$ cat src/rtl/dbg_cmd_bridge_pkg.sv
// Shared types and constants for the debug command bridge and the core debug module.
// Pure definitions: no logic, no latency, no flow control.
package dbg_bridge_pkg;

  typedef enum logic [2:0] {
    ST_RX_CMD  = 3'd0,
    ST_RX_ADDR = 3'd1,
    ST_RX_DATA = 3'd2,
    ST_EXEC    = 3'd3,
    ST_RELEASE = 3'd4,
    ST_TX      = 3'd5
  } dbg_state_e;

  localparam logic [7:0] DBG_ST_OK      = 8'h00;
  localparam logic [7:0] DBG_ST_ILLEGAL = 8'hE1;
  localparam logic [7:0] DBG_ST_TIMEOUT = 8'hEE;

  localparam logic [7:0] DBG_CMD_NOP       = 8'h00;
  localparam logic [7:0] DBG_CMD_HALT      = 8'h01;
  localparam logic [7:0] DBG_CMD_RESUME    = 8'h02;
  localparam logic [7:0] DBG_CMD_READ_REG  = 8'h03;
  localparam logic [7:0] DBG_CMD_WRITE_REG = 8'h04;
  localparam logic [7:0] DBG_CMD_READ_MEM  = 8'h05;
  localparam logic [7:0] DBG_CMD_WRITE_PC  = 8'h06;

  localparam int DBG_REQ_LEN = 9;
  localparam int DBG_RSP_LEN = 5;

  // Commands that actually drive a bus transaction (NOP is answered locally).
  function automatic logic dbg_cmd_is_legal(input logic [7:0] c);
    return (c >= DBG_CMD_HALT) && (c <= DBG_CMD_WRITE_PC);
  endfunction

endpackage

$ cat src/rtl/dbg_cmd_bridge_if.sv
// Bridge-to-debug-module bus: the bridge drives a command, the module answers with done + word.
// Combinational bundle only; completion is signalled by dut_done, no other backpressure.
interface dbg_intf;
  logic [7:0]  cmd;
  logic [31:0] addr;
  logic [31:0] data_dbg_dut;
  logic        dut_done;
  logic [31:0] data_dut_dbg;

  modport master (
    output cmd, addr, data_dbg_dut,
    input  dut_done, data_dut_dbg
  );

  modport slave (
    input  cmd, addr, data_dbg_dut,
    output dut_done, data_dut_dbg
  );
endinterface

$ cat src/rtl/dbg_cmd_bridge.sv
// Byte stream -> one dbg_bus transaction -> 5-byte response; cmd is driven 1 cycle after the last rx beat.
// rx ready / tx valid are decoded from state only; tx byte is held while the sink stalls.
module dbg_cmd_bridge
  import dbg_bridge_pkg::*;
#(
  parameter int TIMEOUT_CYCLES = 1024
) (
  input  logic       clk,
  input  logic       rstn_i,
  dbg_intf.master    dbg_bus,
  input  logic [7:0] rx_data_i,
  input  logic       rx_valid_i,
  output logic       rx_ready_o,
  output logic [7:0] tx_data_o,
  output logic       tx_valid_o,
  input  logic       tx_ready_i
);

  localparam int TW = $clog2(TIMEOUT_CYCLES);
  localparam logic [TW-1:0] TMO_LAST = TW'(TIMEOUT_CYCLES - 1);

  dbg_state_e    r_state, w_state_nxt;
  logic [1:0]    r_cnt, w_cnt_nxt;
  logic          r_tx_body, w_tx_body_nxt;
  logic [7:0]    r_cmd;
  logic [31:0]   r_addr_sh;
  logic [23:0]   r_data_sh;
  logic [7:0]    r_bus_cmd;
  logic [31:0]   r_bus_addr;
  logic [31:0]   r_bus_data;
  logic [31:0]   r_result;
  logic [7:0]    r_status;
  logic [TW-1:0] r_tmo;

  logic       w_rx_beat;
  logic       w_tx_beat;
  logic       w_last_byte;
  logic       w_tmo_hit;
  logic [7:0] w_tx_dat;

  assign rx_ready_o  = (r_state == ST_RX_CMD) || (r_state == ST_RX_ADDR) ||
                       (r_state == ST_RX_DATA);
  assign tx_valid_o  = (r_state == ST_TX);
  assign w_rx_beat   = rx_valid_i & rx_ready_o;
  assign w_tx_beat   = tx_valid_o & tx_ready_i;
  assign w_last_byte = (r_cnt == 2'd3);
  assign w_tmo_hit   = (r_tmo == TMO_LAST);

  assign dbg_bus.cmd          = r_bus_cmd;
  assign dbg_bus.addr         = r_bus_addr;
  assign dbg_bus.data_dbg_dut = r_bus_data;

  always_ff @(posedge clk or negedge rstn_i) begin
    if (!rstn_i) begin
      r_state   <= ST_RX_CMD;
      r_cnt     <= 2'd0;
      r_tx_body <= 1'b0;
    end else begin
      r_state   <= w_state_nxt;
      r_cnt     <= w_cnt_nxt;
      r_tx_body <= w_tx_body_nxt;
    end
  end

  // The 2-bit counter wraps to 0 after each 4-byte field, so TX always starts at 0.
  always_comb begin
    w_state_nxt   = r_state;
    w_cnt_nxt     = r_cnt;
    w_tx_body_nxt = r_tx_body;
    case (r_state)
      ST_RX_CMD: begin
        if (w_rx_beat) begin
          w_state_nxt = ST_RX_ADDR;
          w_cnt_nxt   = 2'd0;
        end
      end
      ST_RX_ADDR: begin
        if (w_rx_beat) begin
          w_cnt_nxt = r_cnt + 2'd1;
          if (w_last_byte) w_state_nxt = ST_RX_DATA;
        end
      end
      ST_RX_DATA: begin
        if (w_rx_beat) begin
          w_cnt_nxt     = r_cnt + 2'd1;
          w_tx_body_nxt = 1'b0;
          if (w_last_byte) w_state_nxt = dbg_cmd_is_legal(r_cmd) ? ST_EXEC : ST_TX;
        end
      end
      ST_EXEC: begin
        if (dbg_bus.dut_done || w_tmo_hit) w_state_nxt = ST_RELEASE;
      end
      ST_RELEASE: begin
        w_tx_body_nxt = 1'b0;
        if (!dbg_bus.dut_done) w_state_nxt = ST_TX;
      end
      ST_TX: begin
        if (w_tx_beat) begin
          if (!r_tx_body) begin
            w_tx_body_nxt = 1'b1;
          end else begin
            w_cnt_nxt = r_cnt + 2'd1;
            if (w_last_byte) begin
              w_state_nxt   = ST_RX_CMD;
              w_tx_body_nxt = 1'b0;
            end
          end
        end
      end
      default: begin
        w_state_nxt   = ST_RX_CMD;
        w_cnt_nxt     = 2'd0;
        w_tx_body_nxt = 1'b0;
      end
    endcase
  end

  always_ff @(posedge clk or negedge rstn_i) begin
    if (!rstn_i) begin
      r_cmd      <= 8'h00;
      r_addr_sh  <= 32'h0;
      r_data_sh  <= 24'h0;
      r_bus_cmd  <= 8'h00;
      r_bus_addr <= 32'h0;
      r_bus_data <= 32'h0;
      r_result   <= 32'h0;
      r_status   <= 8'h00;
      r_tmo      <= '0;
    end else begin
      case (r_state)
        ST_RX_CMD: begin
          if (w_rx_beat) r_cmd <= rx_data_i;
        end
        ST_RX_ADDR: begin
          if (w_rx_beat) r_addr_sh <= {rx_data_i, r_addr_sh[31:8]};
        end
        ST_RX_DATA: begin
          if (w_rx_beat) begin
            r_data_sh <= {rx_data_i, r_data_sh[23:8]};
            if (w_last_byte) begin
              r_bus_addr <= r_addr_sh;
              r_bus_data <= {rx_data_i, r_data_sh};
              r_result   <= 32'h0;
              r_tmo      <= '0;
              if (dbg_cmd_is_legal(r_cmd)) begin
                r_bus_cmd <= r_cmd;
                r_status  <= DBG_ST_OK;
              end else begin
                r_status  <= (r_cmd == DBG_CMD_NOP) ? DBG_ST_OK : DBG_ST_ILLEGAL;
              end
            end
          end
        end
        ST_EXEC: begin
          // done in the final counted cycle still completes normally
          if (dbg_bus.dut_done) begin
            r_result  <= dbg_bus.data_dut_dbg;
            r_bus_cmd <= 8'h00;
          end else if (w_tmo_hit) begin
            r_bus_cmd <= 8'h00;
            r_status  <= DBG_ST_TIMEOUT;
          end else begin
            r_tmo <= r_tmo + 1'b1;
          end
        end
        default: begin
        end
      endcase
    end
  end

  always_comb begin
    w_tx_dat = 8'h00;
    if (r_state == ST_TX) begin
      if (!r_tx_body) begin
        w_tx_dat = r_status;
      end else begin
        case (r_cnt)
          2'd0:    w_tx_dat = r_result[7:0];
          2'd1:    w_tx_dat = r_result[15:8];
          2'd2:    w_tx_dat = r_result[23:16];
          default: w_tx_dat = r_result[31:24];
        endcase
      end
    end
  end

  assign tx_data_o = w_tx_dat;

endmodule

$ cat src/flat_wrapper.sv
// flat-port wrapper written by rule: the top's interface ports become plain ports
module dbg_cmd_bridge_flat import dbg_bridge_pkg::*;
#(
  parameter int TIMEOUT_CYCLES = 1024
)
  (clk, rstn_i, rx_data_i, rx_valid_i, rx_ready_o, tx_data_o, tx_valid_o, tx_ready_i, dbg_bus_cmd, dbg_bus_addr, dbg_bus_data_dbg_dut, dbg_bus_dut_done, dbg_bus_data_dut_dbg);
  dbg_intf dbg_bus_i ();
  input  logic clk;
  input  logic rstn_i;
  input  logic [7:0] rx_data_i;
  input  logic rx_valid_i;
  output logic rx_ready_o;
  output logic [7:0] tx_data_o;
  output logic tx_valid_o;
  input  logic tx_ready_i;
  output wire logic [$bits(dbg_bus_i.cmd)-1:0] dbg_bus_cmd;
  output wire logic [$bits(dbg_bus_i.addr)-1:0] dbg_bus_addr;
  output wire logic [$bits(dbg_bus_i.data_dbg_dut)-1:0] dbg_bus_data_dbg_dut;
  input wire logic [$bits(dbg_bus_i.dut_done)-1:0] dbg_bus_dut_done;
  input wire logic [$bits(dbg_bus_i.data_dut_dbg)-1:0] dbg_bus_data_dut_dbg;
  assign dbg_bus_cmd = dbg_bus_i.cmd;
  assign dbg_bus_addr = dbg_bus_i.addr;
  assign dbg_bus_data_dbg_dut = dbg_bus_i.data_dbg_dut;
  assign dbg_bus_i.dut_done = dbg_bus_dut_done;
  assign dbg_bus_i.data_dut_dbg = dbg_bus_data_dut_dbg;
  dbg_cmd_bridge #(.TIMEOUT_CYCLES(TIMEOUT_CYCLES)) u_core (.clk(clk), .rstn_i(rstn_i), .dbg_bus(dbg_bus_i), .rx_data_i(rx_data_i), .rx_valid_i(rx_valid_i), .rx_ready_o(rx_ready_o), .tx_data_o(tx_data_o), .tx_valid_o(tx_valid_o), .tx_ready_i(tx_ready_i));
endmodule
$ cat config.mk
export PLATFORM = ihp-sg13g2
export DESIGN_NAME = dbg_cmd_bridge_flat
export DESIGN_NICKNAME = d
export VERILOG_FILES = /design/src/rtl/dbg_cmd_bridge_pkg.sv /design/src/rtl/dbg_cmd_bridge_if.sv /design/src/rtl/dbg_cmd_bridge.sv /design/src/flat_wrapper.sv
export SDC_FILE = /design/constraint.sdc
export NUM_CORES = 1
export LEC_CHECK = 0
export ABC_AREA = 0
export ABC_CLOCK_PERIOD_IN_PS = 2200
export BUFFER_PORTS_ARGS = -buffer_cell sg13g2_buf_2
export CORE_MARGIN = 20
export CORE_UTILIZATION = 30
export CTS_CLUSTER_SIZE = 6
export DETAILED_ROUTE_END_ITERATION = 16
export PLACE_DENSITY = 0.48
export SLEW_MARGIN = 20
export SYNTH_ARGS = -nofsm -noshare
export SYNTH_HDL_FRONTEND = slang
export SYNTH_SLANG_ARGS = --single-unit
$ cat constraint.sdc
create_clock -name clk -period 2.2 [get_ports clk]
set_clock_uncertainty 0.1 [all_clocks]
set_input_delay 0.44 -clock clk [delete_from_list [all_inputs] [get_ports clk]]
set_output_delay 0.44 -clock clk [all_outputs]
set_load 0.02 [all_outputs]
==> results of run 1 <==
-- cells in the final DEF, fill, tap and decap left out --
cell type  instances
inv_1             47
and3_1             3
or3_1              1
buf_16            16
dfrbpq_1         187
a21oi_1           19
or4_1              1
mux2_1           130
nand2_1           13
nor2_1            17
and2_1            13
a22oi_1           36
nand3_1            8
nand2b_1           3
nand3b_1           3
o21ai_1           25
nor2b_1            7
buf_8             33
or2_1              4
and4_1             4
buf_2            134
nor2b_2            1
nor4_1             3
a21o_1             3
nand4_1            4
nand2_2            1
buf_1             70
mux4_1             8
a221oi_1           1
nor2_2             2
nor3_1             2
-- metal layers --
metal	vias up	track usage	part of all wire
Metal4	0	0.000989	0.010
Metal1	2641	-	-
Metal2	2299	0.132	0.51
Metal5	-	0	0
Metal3	50	0.0952	0.48
-- synthesized netlist by cell type, types with 3 or more instances --
master,n,area share
mux2_1,130,0.17
nor2_1,17,0.0087
buf_1,15,0.0077
and4_1,4,0.0041
or2_1,4,0.0026
dfrbpq_1,187,0.65
buf_4,7,0.0072
mux4_1,8,0.022
and3_1,3,0.0027
inv_1,42,0.016
nor2b_1,7,0.0045
a21o_1,3,0.0027
nor4_1,3,0.0023
nand3b_1,3,0.0027
o21ai_1,25,0.016
a21oi_1,19,0.012
nand3_1,8,0.0051
nand2b_1,3,0.0019
nand4_1,4,0.0031
a22oi_1,36,0.028
and2_1,13,0.0083
buf_2,16,0.010
nand2_1,13,0.0067
-- where the power goes --
group          total [uW]  internal (uW)  switching (uW)
registers            6650           6160             492
clock network        3220           2160            1050
logic                1670            932             743
total               11500           9260            2290
-- through the flow --
| stage | worst slack, ps | cell area (sq um) | std cells | total power [uW] |
|---|---|---|---|---|
| CTS | 140 | 17000 | 799 | 11700 |
| detailed placement | 476 | 15500 | 745 | 8420 |
| global route | 52.9 | 17000 | 799 | 12100 |
| global placement | 506 | 15500 | 745 | 8360 |
| floorplan | 703 | 14200 | 581 | 7800 |
| finish | 173 | 17000 | 799 | 11500 |
-- flip-flops by register name, indices dropped and copies added (netlist names) --
| name | cells |
|---|---|
| u_core.dbg_bus.addr | 32 |
| u_core.dbg_bus.data_dbg_dut | 32 |
| u_core.r_addr_sh | 32 |
| u_core.r_result | 32 |
| u_core.r_data_sh | 24 |
| u_core.r_tmo | 10 |
| u_core.dbg_bus.cmd | 8 |
| u_core.r_cmd | 8 |
| u_core.r_state | 3 |
| u_core.r_status | 3 |
| u_core.r_cnt | 2 |
| u_core.r_tx_body | 1 |
-- cell families after synthesis --
group                  after synthesis
AO/OA/AOI/OAI                       84
buffers and inverters               82
flip-flops                         187
multiplexers                       138
AND/OR/NAND/NOR                     90
-- worst paths after layout --
| check | startpoint | endpoint | cells after the start |
|---|---|---|---|
| min reg2reg | u_core.dbg_bus.cmd[5] | u_core.dbg_bus.cmd[5] | 1 |
| min | dbg_bus_data_dut_dbg[3] | u_core.r_result[3] | 3 |
| max reg2reg | u_core.r_state[0] | u_core.r_state[0] | 7 |
| max in group asynchronous | rstn_i | u_core.r_addr_sh[25] | 4 |
| min in group asynchronous | rstn_i | u_core.r_cnt[1] | 2 |
| max | u_core.r_state[0] | tx_data_o[1] | 5 |
-- critical path: stages (launching register included) --
cell and delay (ps):
dfrbpq_1 250, buf_1 190, nand3b_1 290, buf_1 190, nor2_1 90, buf_2 120
-- layout make-up --
| cell class | instances | area [sq um] |
|---|---|---|
| inverter | 42 | 229 |
| multi-input combinational | 312 | 4340 |
| timing repair buffer | 204 | 1720 |
| sequential | 187 | 9160 |
| fill | 2797 | 28900 |
| clock inverter | 5 | 27.2 |
| clock buffer | 49 | 1500 |
==> key figures, run 1 <==
Clocking
  – Post-cts resize count: 0
  – CTS sink count: 187
  – Htree depth: 5
  – CTS max path bufs: 3
  – TritonCTS Buffers: 49
  – Clock latency on the worst-skew pair: between 300 and 400 ps
  – Setup Fix Bufs, Post-CTS: 0
  – Clk pin slew, worst setup/hold paths: 30 ps
  – CTS tree: built
  – CTS Hold Bufs: 0
  – CTS Root Cell: buf_8

Floorplan
  – Io pins: 127
  – Die area: between 60000 and 70000 sq um
  – Core area: 45900 sq um
  – Chip height: 257 um
  – Tap cells: 0
  – # rows: between 50 and 60
  – Starting Density: 0.308
  – Die Wd: 257 um

Drt
  – Vias post-DR: 4990
  – Wl on Metal2: 14200 um
  – 1st-iter DRT viols: 220
  – Antenna viol nets, final: 0
  – Vias per cell: approximately 6.2
  – WL Metal3: about 13000 um
  – Total wire length: approximately 28000 um
  – Drt drc: 0
  – Initial DRT Pass Iterations: 4
  – DR WL/cell: 34.6 um
  – Metal4 WL: approximately 290 um

Yosys
  – Synthesis-stage register bit count: 187
  – Seq/Total Area, Yosys: 0.647
  – Largest family of logic cells by synthesized area: multiplexers
  – Synth Instances: 581
  – Post-synthesis instance area: between 10000 and 15000 sq um
  – Post-synthesis xor/xnor area fraction: 0
  – Ys flop type: dfrbpq_1
  – Syn_nets: around 630
  – Post-synthesis mux area share: 0.188
  – Simple-gate area share of the yosys netlist: 0.0591
  – Yosys cell types: 32
  – Synth warn: 1
  – Compound-Gate Fraction of Synth Area: 0.0595
  – Mean post-synth cell area: approximately 24 sq um

Global route
  – Vias in the first global route: roughly 5600
  – Grt total ovfl: 0
  – Global-route wire length before repair: 41900 um
  – Gr usage total: 0.0561
  – Initial antenna violation count: 0
  – Pin count of the biggest net entering global routing: 17

Status
  – Status: finished with violations
  – Failing checks: max-fanout violations

STA
  – Max-fanout violation count: 1
  – WHS: about 170 ps
  – Final Max Tran Viols: 0
  – Final Setup Violations: 0
  – Final Hold Fails: 0
  – Final period utilization: 0.921
  – Setup TNS: 0 ps
  – RSZ-0062 raised after global routing: no
  – Fmax: 493 MHz
  – Final min period: 2030 ps
  – Max-slew headroom: 0.862
  – Least-Margin Pin Slew: 347 ps

Hold path
  – Worst min path class: in2reg

Worst setup path
  – CP Launch Type: flop
  – CP Max Fanout: 8
  – Critical path endpoint category: output pin
  – Crit path DAT: 1490 ps
  – Setup Crit Path Kind: reg2out
  – Register-to-register setup slack: 570 ps
  – Crit path required time: 1660 ps

Power
  – Leak: between 1.5 and 2 uW
  – Power per cell area: a little under 700 nW/um^2
  – Worst vdd ir: 7200 uV

Placed design
  – IO buf count: 126
  – GP Congestion: 0.531
  – Post-DP HPWL: 21500 um

Finish
  – Layout cell share with drive strength beyond 1: 0.234
  – ANT cells: 0
  – Utilization after layout: 0.370
  – # nets final: around 840
  – Synthesis-to-finish area growth: 20.0%

Run
  – Max cap viols: 0
Note: power is estimated with default switching activity, not from simulation.
==> inputs of run 2 (changes only) <==
- ABC_AREA: 0 -> 1
- REMOVE_ABC_BUFFERS: not set -> 1
==> key figures, run 2 <==
Status
  – Status: finished with violations
  – Failing checks: max-fanout violations

Power
  – Leak: 1.95 uW (+1.0%)
  – NetSw: 2780 uW (+22%)
  – Int Pwr: 9330 uW (+0.77%)
  – Power per cell area: 693 nW/um^2 (+2.0%)
  – Sw frac: 0.230 (+0.0316)
  – Clock power frac: 0.267 (-0.012)
  – Worst vdd ir: 6950 uV (-3.5%)
  – Logic pwr share: 0.173 (+0.028)
  – Sequential fraction of design power: 0.560 (-0.016)

Worst setup path
  – Reg-to-reg critical path startpoint: u_core.r_state[0]
  – Crit-path max cell delay: 240 ps (-50 ps)
  – Reg-to-Reg End: u_core.r_result[9]
  – Crit path DAT: 1500 ps (about the same)
  – CP dominant cell by count: inv_1
  – Crit path required time: 1660 ps (about the same)
  – CP Launch Type: flop
  – Register-to-register setup slack: 420 ps (-150 ps)
  – Critical path endpoint category: output pin
  – CP Max Fanout: 6 (-2)
  – CP cell instances: inv_1 > nor2_2 > nand2_2 > inv_1 > nand2_1 > nor2_1 > a21o_1 > buf_2
  – Critical Path Slowest Stage Cell: dfrbpq_1
  – Setup Crit Path Kind: reg2out
  – R2R cell count: 8 (+1)

Finish
  – Commonest non-fill, non-tap cells in the layout: dfrbpq_1 (187), nand2_1 (156), buf_2 (131)
  – Non-filler instance count after layout: 1064 (+33%)
  – Most common cell after layout, fill and taps aside: dfrbpq_1
  – # nets final: 1106 (+32%)
  – Synthesis-to-finish area growth: 21.4%
  – ANT cells: 0 (unchanged)
  – Layout cell share with drive strength beyond 1: 0.183 (-0.0508)

STA
  – Final Setup Violations: 0 (unchanged)
  – Final min period: 2040 ps (+11.6 ps)
  – Final Max Tran Viols: 0 (unchanged)
  – Least-Margin Pin Slew: 407 ps (+59.5 ps)
  – RSZ-0062 raised after global routing: yes
  – Max-fanout violation count: 1 (unchanged)
  – Final Hold Fails: 0 (unchanged)
  – Final period utilization: 0.927 (+0.00527)
  – Max-slew headroom: 0.838 (-0.0237)
  – Fmax: 491 MHz (-0.57%)
  – Setup TNS: 0 ps (unchanged)

Yosys
  – Yosys cell types: 23 (-28%)
  – Synth top cells by count: dfrbpq_1 (187), nand2_1 (157), inv_1 (108)
  – Synthesis-stage register bit count: 187 (unchanged)
  – Largest family of logic cells by synthesized area: simple AND/OR/NAND/NOR gates
  – Synth top area cells: dfrbpq_1 (64%), nand2_1 (7.9%), o21ai_1 (6.3%), inv_1 (4.1%), nor2_1 (4.0%)
  – Synth warn: 1 (unchanged)
  – Synth Instances: 827 (+42%)
  – Ys flop type: dfrbpq_1
  – Synth area leader: dfrbpq_1
  – Count leader, synth: dfrbpq_1
  – Compound-Gate Fraction of Synth Area: 0.118 (+0.0584)
  – Seq/Total Area, Yosys: 0.636 (-0.0110)
  – Post-synthesis xor/xnor area fraction: 0 (unchanged)
  – Simple-gate area share of the yosys netlist: 0.156 (+0.0972)
  – Post-synthesis instance area: 14400 sq um (+1.7%)
  – Mean post-synth cell area: 17.4 sq um (-29%)
  – Post-synthesis mux area share: 0.0214 (-0.167)
  – Top-area cell type share of the netlist area: 0.636 (-0.0110)

Global route
  – Grt total ovfl: 0 (unchanged)
  – Initial antenna violation count: 0 (unchanged)
  – Global-route wire length before repair: 43800 um (+4.6%)
  – Vias in the first global route: 6566 (+17%)
  – Pin count of the biggest net entering global routing: 17 (unchanged)
  – Gr usage total: 0.0567 (+0.000643)

Drt
  – Metal4 WL: 42 um (-85%)
  – Drt drc: 0 (unchanged)
  – Vias per cell: 5.59 (-10%)
  – Wl on Metal2: 14300 um (+1.1%)
  – WL Metal3: 13800 um (+4.5%)
  – Antenna viol nets, final: 0 (unchanged)
  – 1st-iter DRT viols: 159 (-28%)
  – Initial DRT Pass Iterations: 4 (unchanged)
  – DR WL/cell: 26.5 um (-24%)
  – Vias post-DR: 5952 (+19%)
  – Total wire length: 28200 um (+1.8%)

Run
  – Max cap viols: 0 (unchanged)

Hold path
  – Worst hold path stage count: 3 (unchanged)
  – WHS Endpoint: u_core.r_result[16]
  – Hold path startpoint: dbg_bus_data_dut_dbg[16]
  – Worst min path class: in2reg

Clocking
  – CTS sink count: 187 (unchanged)
  – CTS Root Cell: buf_8
  – CTS max path bufs: 3 (unchanged)
  – Clk pin slew, worst setup/hold paths: 30 ps (about the same)
  – CTS tree: built
  – TritonCTS Buffers: 49 (unchanged)
  – Clock latency on the worst-skew pair: 370 ps (about the same)
  – CTS Hold Bufs: 0 (unchanged)
  – Htree depth: 5 (unchanged)

Floorplan
  – Die Wd: 259 um (+0.72%)
  – Tap cells: 0 (unchanged)
  – Die area: 67100 sq um (+1.4%)
  – Chip height: 259 um (+0.72%)
  – Io pins: 127 (unchanged)
  – Starting Density: 0.305 (-0.00291)
  – Core area: 47200 sq um (+2.7%)
  – # rows: 57 (+1.8%)

Placed design
  – Post-DP HPWL: 21400 um (-0.55%)
  – DP Cell Count: 1010 (+36%)
  – GP Congestion: 0.523 (-1.5%)
  – IO buf count: 126 (unchanged)
run 2: cell types whose count changed after synthesis, moves of 8 or more:
cell / delta
nor3_1: +10
a22oi_1: -19
inv_1: +66
buf_1: +10
o21ai_1: +75
nor2_1: +63
mux2_1: -113
nand3_1: +16
nand2_1: +144
a21oi_1: +38
mux4_1: -8
run 2: cell families (layout without fill, tap and decap cells):
kind of cell,count (synthesis),count (layout)
and+or+nand+nor,291,291
DFF,187,187
AOI/OAI and AO/OA,181,181
buffers and inverters,151,388
muxes,17,17
run 2: per-layer routing:
metal,vias to the layer above,GRT usage,part of all wire
Metal1,3290,-,-
Metal2,2656,0.127,0.51
Metal5,-,0,0
Metal4,0,0,0.0015
Metal3,6,0.102,0.49
run 2: area by class of cell:
type / instances / area [sq um]
timing repair buffer: 224 / 1910
clock buffer: 49 / 1500
sequential: 187 / 9160
fill: 2995 / 29700
clock inverter: 5 / 27.2
inverter: 110 / 606
multi-input combinational: 489 / 4270
run 2: what timing repair did:
action | in CTS | in global routing
resized for setup | 1 | 2
endpoints found under the setup margin | 1 | 8
setup buffers | 0 | 0
run 2: through the flow:
stage / util / setup WS (ps) / power, uW / area [sq um] / hold slack (ps)
after floorplan: - / -2690 / 8050 / 14000 / 168
after global placement: 0.338 / 356 / 8950 / 15900 / 169
after detailed placement: 0.338 / 349 / 8980 / 15900 / 168
after CTS: 0.370 / 2.73 / 12300 / 17500 / 119
after global routing: 0.371 / -15.3 / 12800 / 17500 / 108
final: 0.371 / 161 / 12100 / 17500 / 142
run 2: how the worst max path moves through the flow:
stage                      startpoint                  to  slack (ps)
finish              u_core.r_state[0]        tx_data_o[1]         160
global route        u_core.r_state[0]        tx_data_o[1]         -20
CTS                 u_core.r_state[0]        tx_data_o[1]           3
detailed placement  u_core.r_state[0]        tx_data_o[0]         350
global placement    u_core.r_state[0]        tx_data_o[0]         360
floorplan           u_core.r_state[1]  u_core.r_result[0]       -2690
run 2: critical path: cells and delay by family (launching register included):
kind                   cells  cell delay (ps)
and+or+nand+nor            4              480
buffers and inverters      3              280
DFF                        1              240
AOI/OAI and AO/OA          1              130
run 2: power by group through the flow:
stage / clock (uW) / combinational, uW / sequential [uW]
2_1_floorplan: 0 / 1100 / 6950
3_3_place_gp: 0 / 2110 / 6840
3_5_place_dp: 0 / 2140 / 6840
4_1_cts: 3300 / 2150 / 6800
5_1_grt: 3450 / 2400 / 6900
6_report: 3230 / 2100 / 6790
==> inputs of run 3 (changes only) <==
- CORE_UTILIZATION: 30 -> 50
- PLACE_DENSITY: 0.48 -> 0.74
==> key figures, run 3 (synthesis results as in run 2) <==
Floorplan
  – Die area: 44000 sq um (-34%)
  – Die Wd: 210 um (-19%)
  – Core area: 28200 sq um (-40%)
  – Io pins: 127 (unchanged)
  – Chip height: 210 um (-19%)
  – Tap cells: 0 (unchanged)
  – # rows: 44 (-23%)
  – Starting Density: 0.511 (+0.206)

Finish
  – Commonest non-fill, non-tap cells in the layout: dfrbpq_1 (187), nand2_1 (156), buf_2 (128)
  – # nets final: 1108 (+0.18%)
  – Layout cell share with drive strength beyond 1: 0.181 (-0.00222)
  – Synthesis-to-finish area growth: 21.2%
  – Number of filler instances in the final layout: 1406 (-53%)
  – Most common cell after layout, fill and taps aside: dfrbpq_1
  – ANT cells: 0 (unchanged)

STA
  – Setup TNS: 0 ps (unchanged)
  – Final period utilization: 0.909 (-0.0177)
  – Fmax: 500 MHz (+1.9%)
  – Final min period: 2000 ps (-38.9 ps)
  – Final Hold Fails: 0 (unchanged)
  – Final Max Tran Viols: 0 (unchanged)
  – Least-Margin Pin Slew: 372 ps (-34.9 ps)
  – RSZ-0062 raised after global routing: no
  – Max-fanout violation count: 1 (unchanged)
  – Max-slew headroom: 0.852 (+0.0139)
  – Final Setup Violations: 0 (unchanged)
  – Setup slack after layout: 200 ps (+38.9 ps)

Run
  – Max cap viols: 0 (unchanged)

Global route
  – Grt total ovfl: 0 (unchanged)
  – Initial antenna violation count: 0 (unchanged)
  – Pin count of the biggest net entering global routing: 17 (unchanged)
  – Vias in the first global route: 6181 (-5.9%)
  – Global-route wire length before repair: 38300 um (-13%)
  – Gr usage total: 0.0743 (+0.0176)

Clocking
  – Clock latency on the worst-skew pair: 370 ps (about the same)
  – CTS sink count: 187 (unchanged)
  – Setup Fix Bufs, Post-CTS: 0 (unchanged)
  – TritonCTS Buffers: 49 (unchanged)
  – CTS Root Cell: buf_8
  – Clk pin slew, worst setup/hold paths: 30 ps (about the same)
  – CTS tree: built
  – Htree depth: 5 (unchanged)
  – CTS max path bufs: 3 (unchanged)

Drt
  – Vias post-DR: 5986 (+0.57%)
  – DR WL/cell: 23.0 um (-13%)
  – WL Metal3: 11700 um (-16%)
  – Initial DRT Pass Iterations: 4 (unchanged)
  – Total wire length: 24500 um (-13%)
  – 1st-iter DRT viols: 161 (+1.3%)
  – Highest routed layer: Metal5
  – Drt drc: 0 (unchanged)
  – Antenna viol nets, final: 0 (unchanged)
  – Vias per cell: 5.62 (+0.38%)
  – Wl on Metal2: 12500 um (-13%)
  – Metal4 WL: 367 um (+770%)

Worst setup path
  – CP Launch Type: flop
  – Crit path required time: 1660 ps (about the same)
  – Setup Crit Path Kind: reg2out
  – CP Max Fanout: 6 (unchanged)
  – Critical path endpoint category: output pin
  – Crit path DAT: 1460 ps (-40 ps)

Placed design
  – IO buf count: 126 (unchanged)
  – Dpl ws: 448 ps (+98.3 ps)
  – GP Congestion: 0.560 (+7.1%)
  – Post-DP HPWL: 18900 um (-12%)

Power
  – Power per cell area: 691 nW/um^2 (-0.25%)
  – Worst vdd ir: 7830 uV (+13%)
  – Leak: 0.790 uW (-59%)

Status
  – Failing checks: max-fanout violations
  – Status: finished with violations

Hold path
  – Worst min path class: in2reg
[run 3: cell count changes in the layout (fill, tap and decap cells not counted), sizes merged]
cell and delta:
buf +2
[run 3: timing repair]
item,CTS,global route
endpoints found under the setup margin,0,8
hold buffers,0,0
endpoints found under the hold margin,0,0
resized for setup,0,5
[run 3: worst paths after layout]
check | startpoint | endpoint | slack (ps) | depth (start not counted)
setup / recovery | u_core.r_state[0] | tx_data_o[2] | 200 | 8
hold / removal | dbg_bus_data_dut_dbg[10] | u_core.r_result[10] | 140 | 3
setup reg to reg | u_core.r_state[1] | u_core.dbg_bus.addr[8] | 460 | 10
hold reg to reg | u_core.dbg_bus.cmd[7] | u_core.dbg_bus.cmd[7] | 170 | 1
max in group asynchronous | rstn_i | u_core.r_data_sh[13] | 1160 | 4
min in group asynchronous | rstn_i | u_core.dbg_bus.addr[28] | 190 | 1
[run 3: area by class of cell]
| cell class | instances | area (sq um) | share of cell area |
|---|---|---|---|
| clock buffer | 49 | 1500 | 0.0861 |
| clock inverter | 5 | 27.2 | 0.00156 |
| inverter | 110 | 606 | 0.0347 |
| multi-input combinational | 489 | 4270 | 0.245 |
| sequential | 187 | 9160 | 0.525 |
| timing repair buffer | 226 | 1890 | 0.108 |
[run 3: where the power goes]
part	switching, uW	internal, uW
clock	1010	2160
combinational	1300	803
sequential	420	6370
total	2740	9330
[run 3: stage by stage]
| step | area [sq um] | power, uW | cells | hold slack, ps | util |
|---|---|---|---|---|---|
| 4_1_cts | 17400 | 12100 | 1066 | 123 | 0.619 |
| 3_3_place_gp | 15900 | 8880 | 1012 | 167 | 0.565 |
| 2_1_floorplan | 14000 | 8050 | 786 | 168 | - |
| 5_1_grt | 17500 | 12600 | 1066 | 117 | 0.620 |
| 3_5_place_dp | 15900 | 8940 | 1012 | 170 | 0.565 |
| 6_report | 17500 | 12100 | 1066 | 140 | 0.620 |
[run 3: routing by layer]
layer	vias up	GRT usage
Metal5	-	0
Metal3	73	0.129
Metal1	3281	-
Metal2	2630	0.172
Metal4	2	0.000402
[run 3: critical path, stage by stage, from the launching register on]
cell      delay, ps
dfrbpq_1        240
inv_1           110
nor2_2          110
nand2_2         100
inv_1            70
nand2_1         120
nor2_2          130
a21o_1          110
buf_2           100
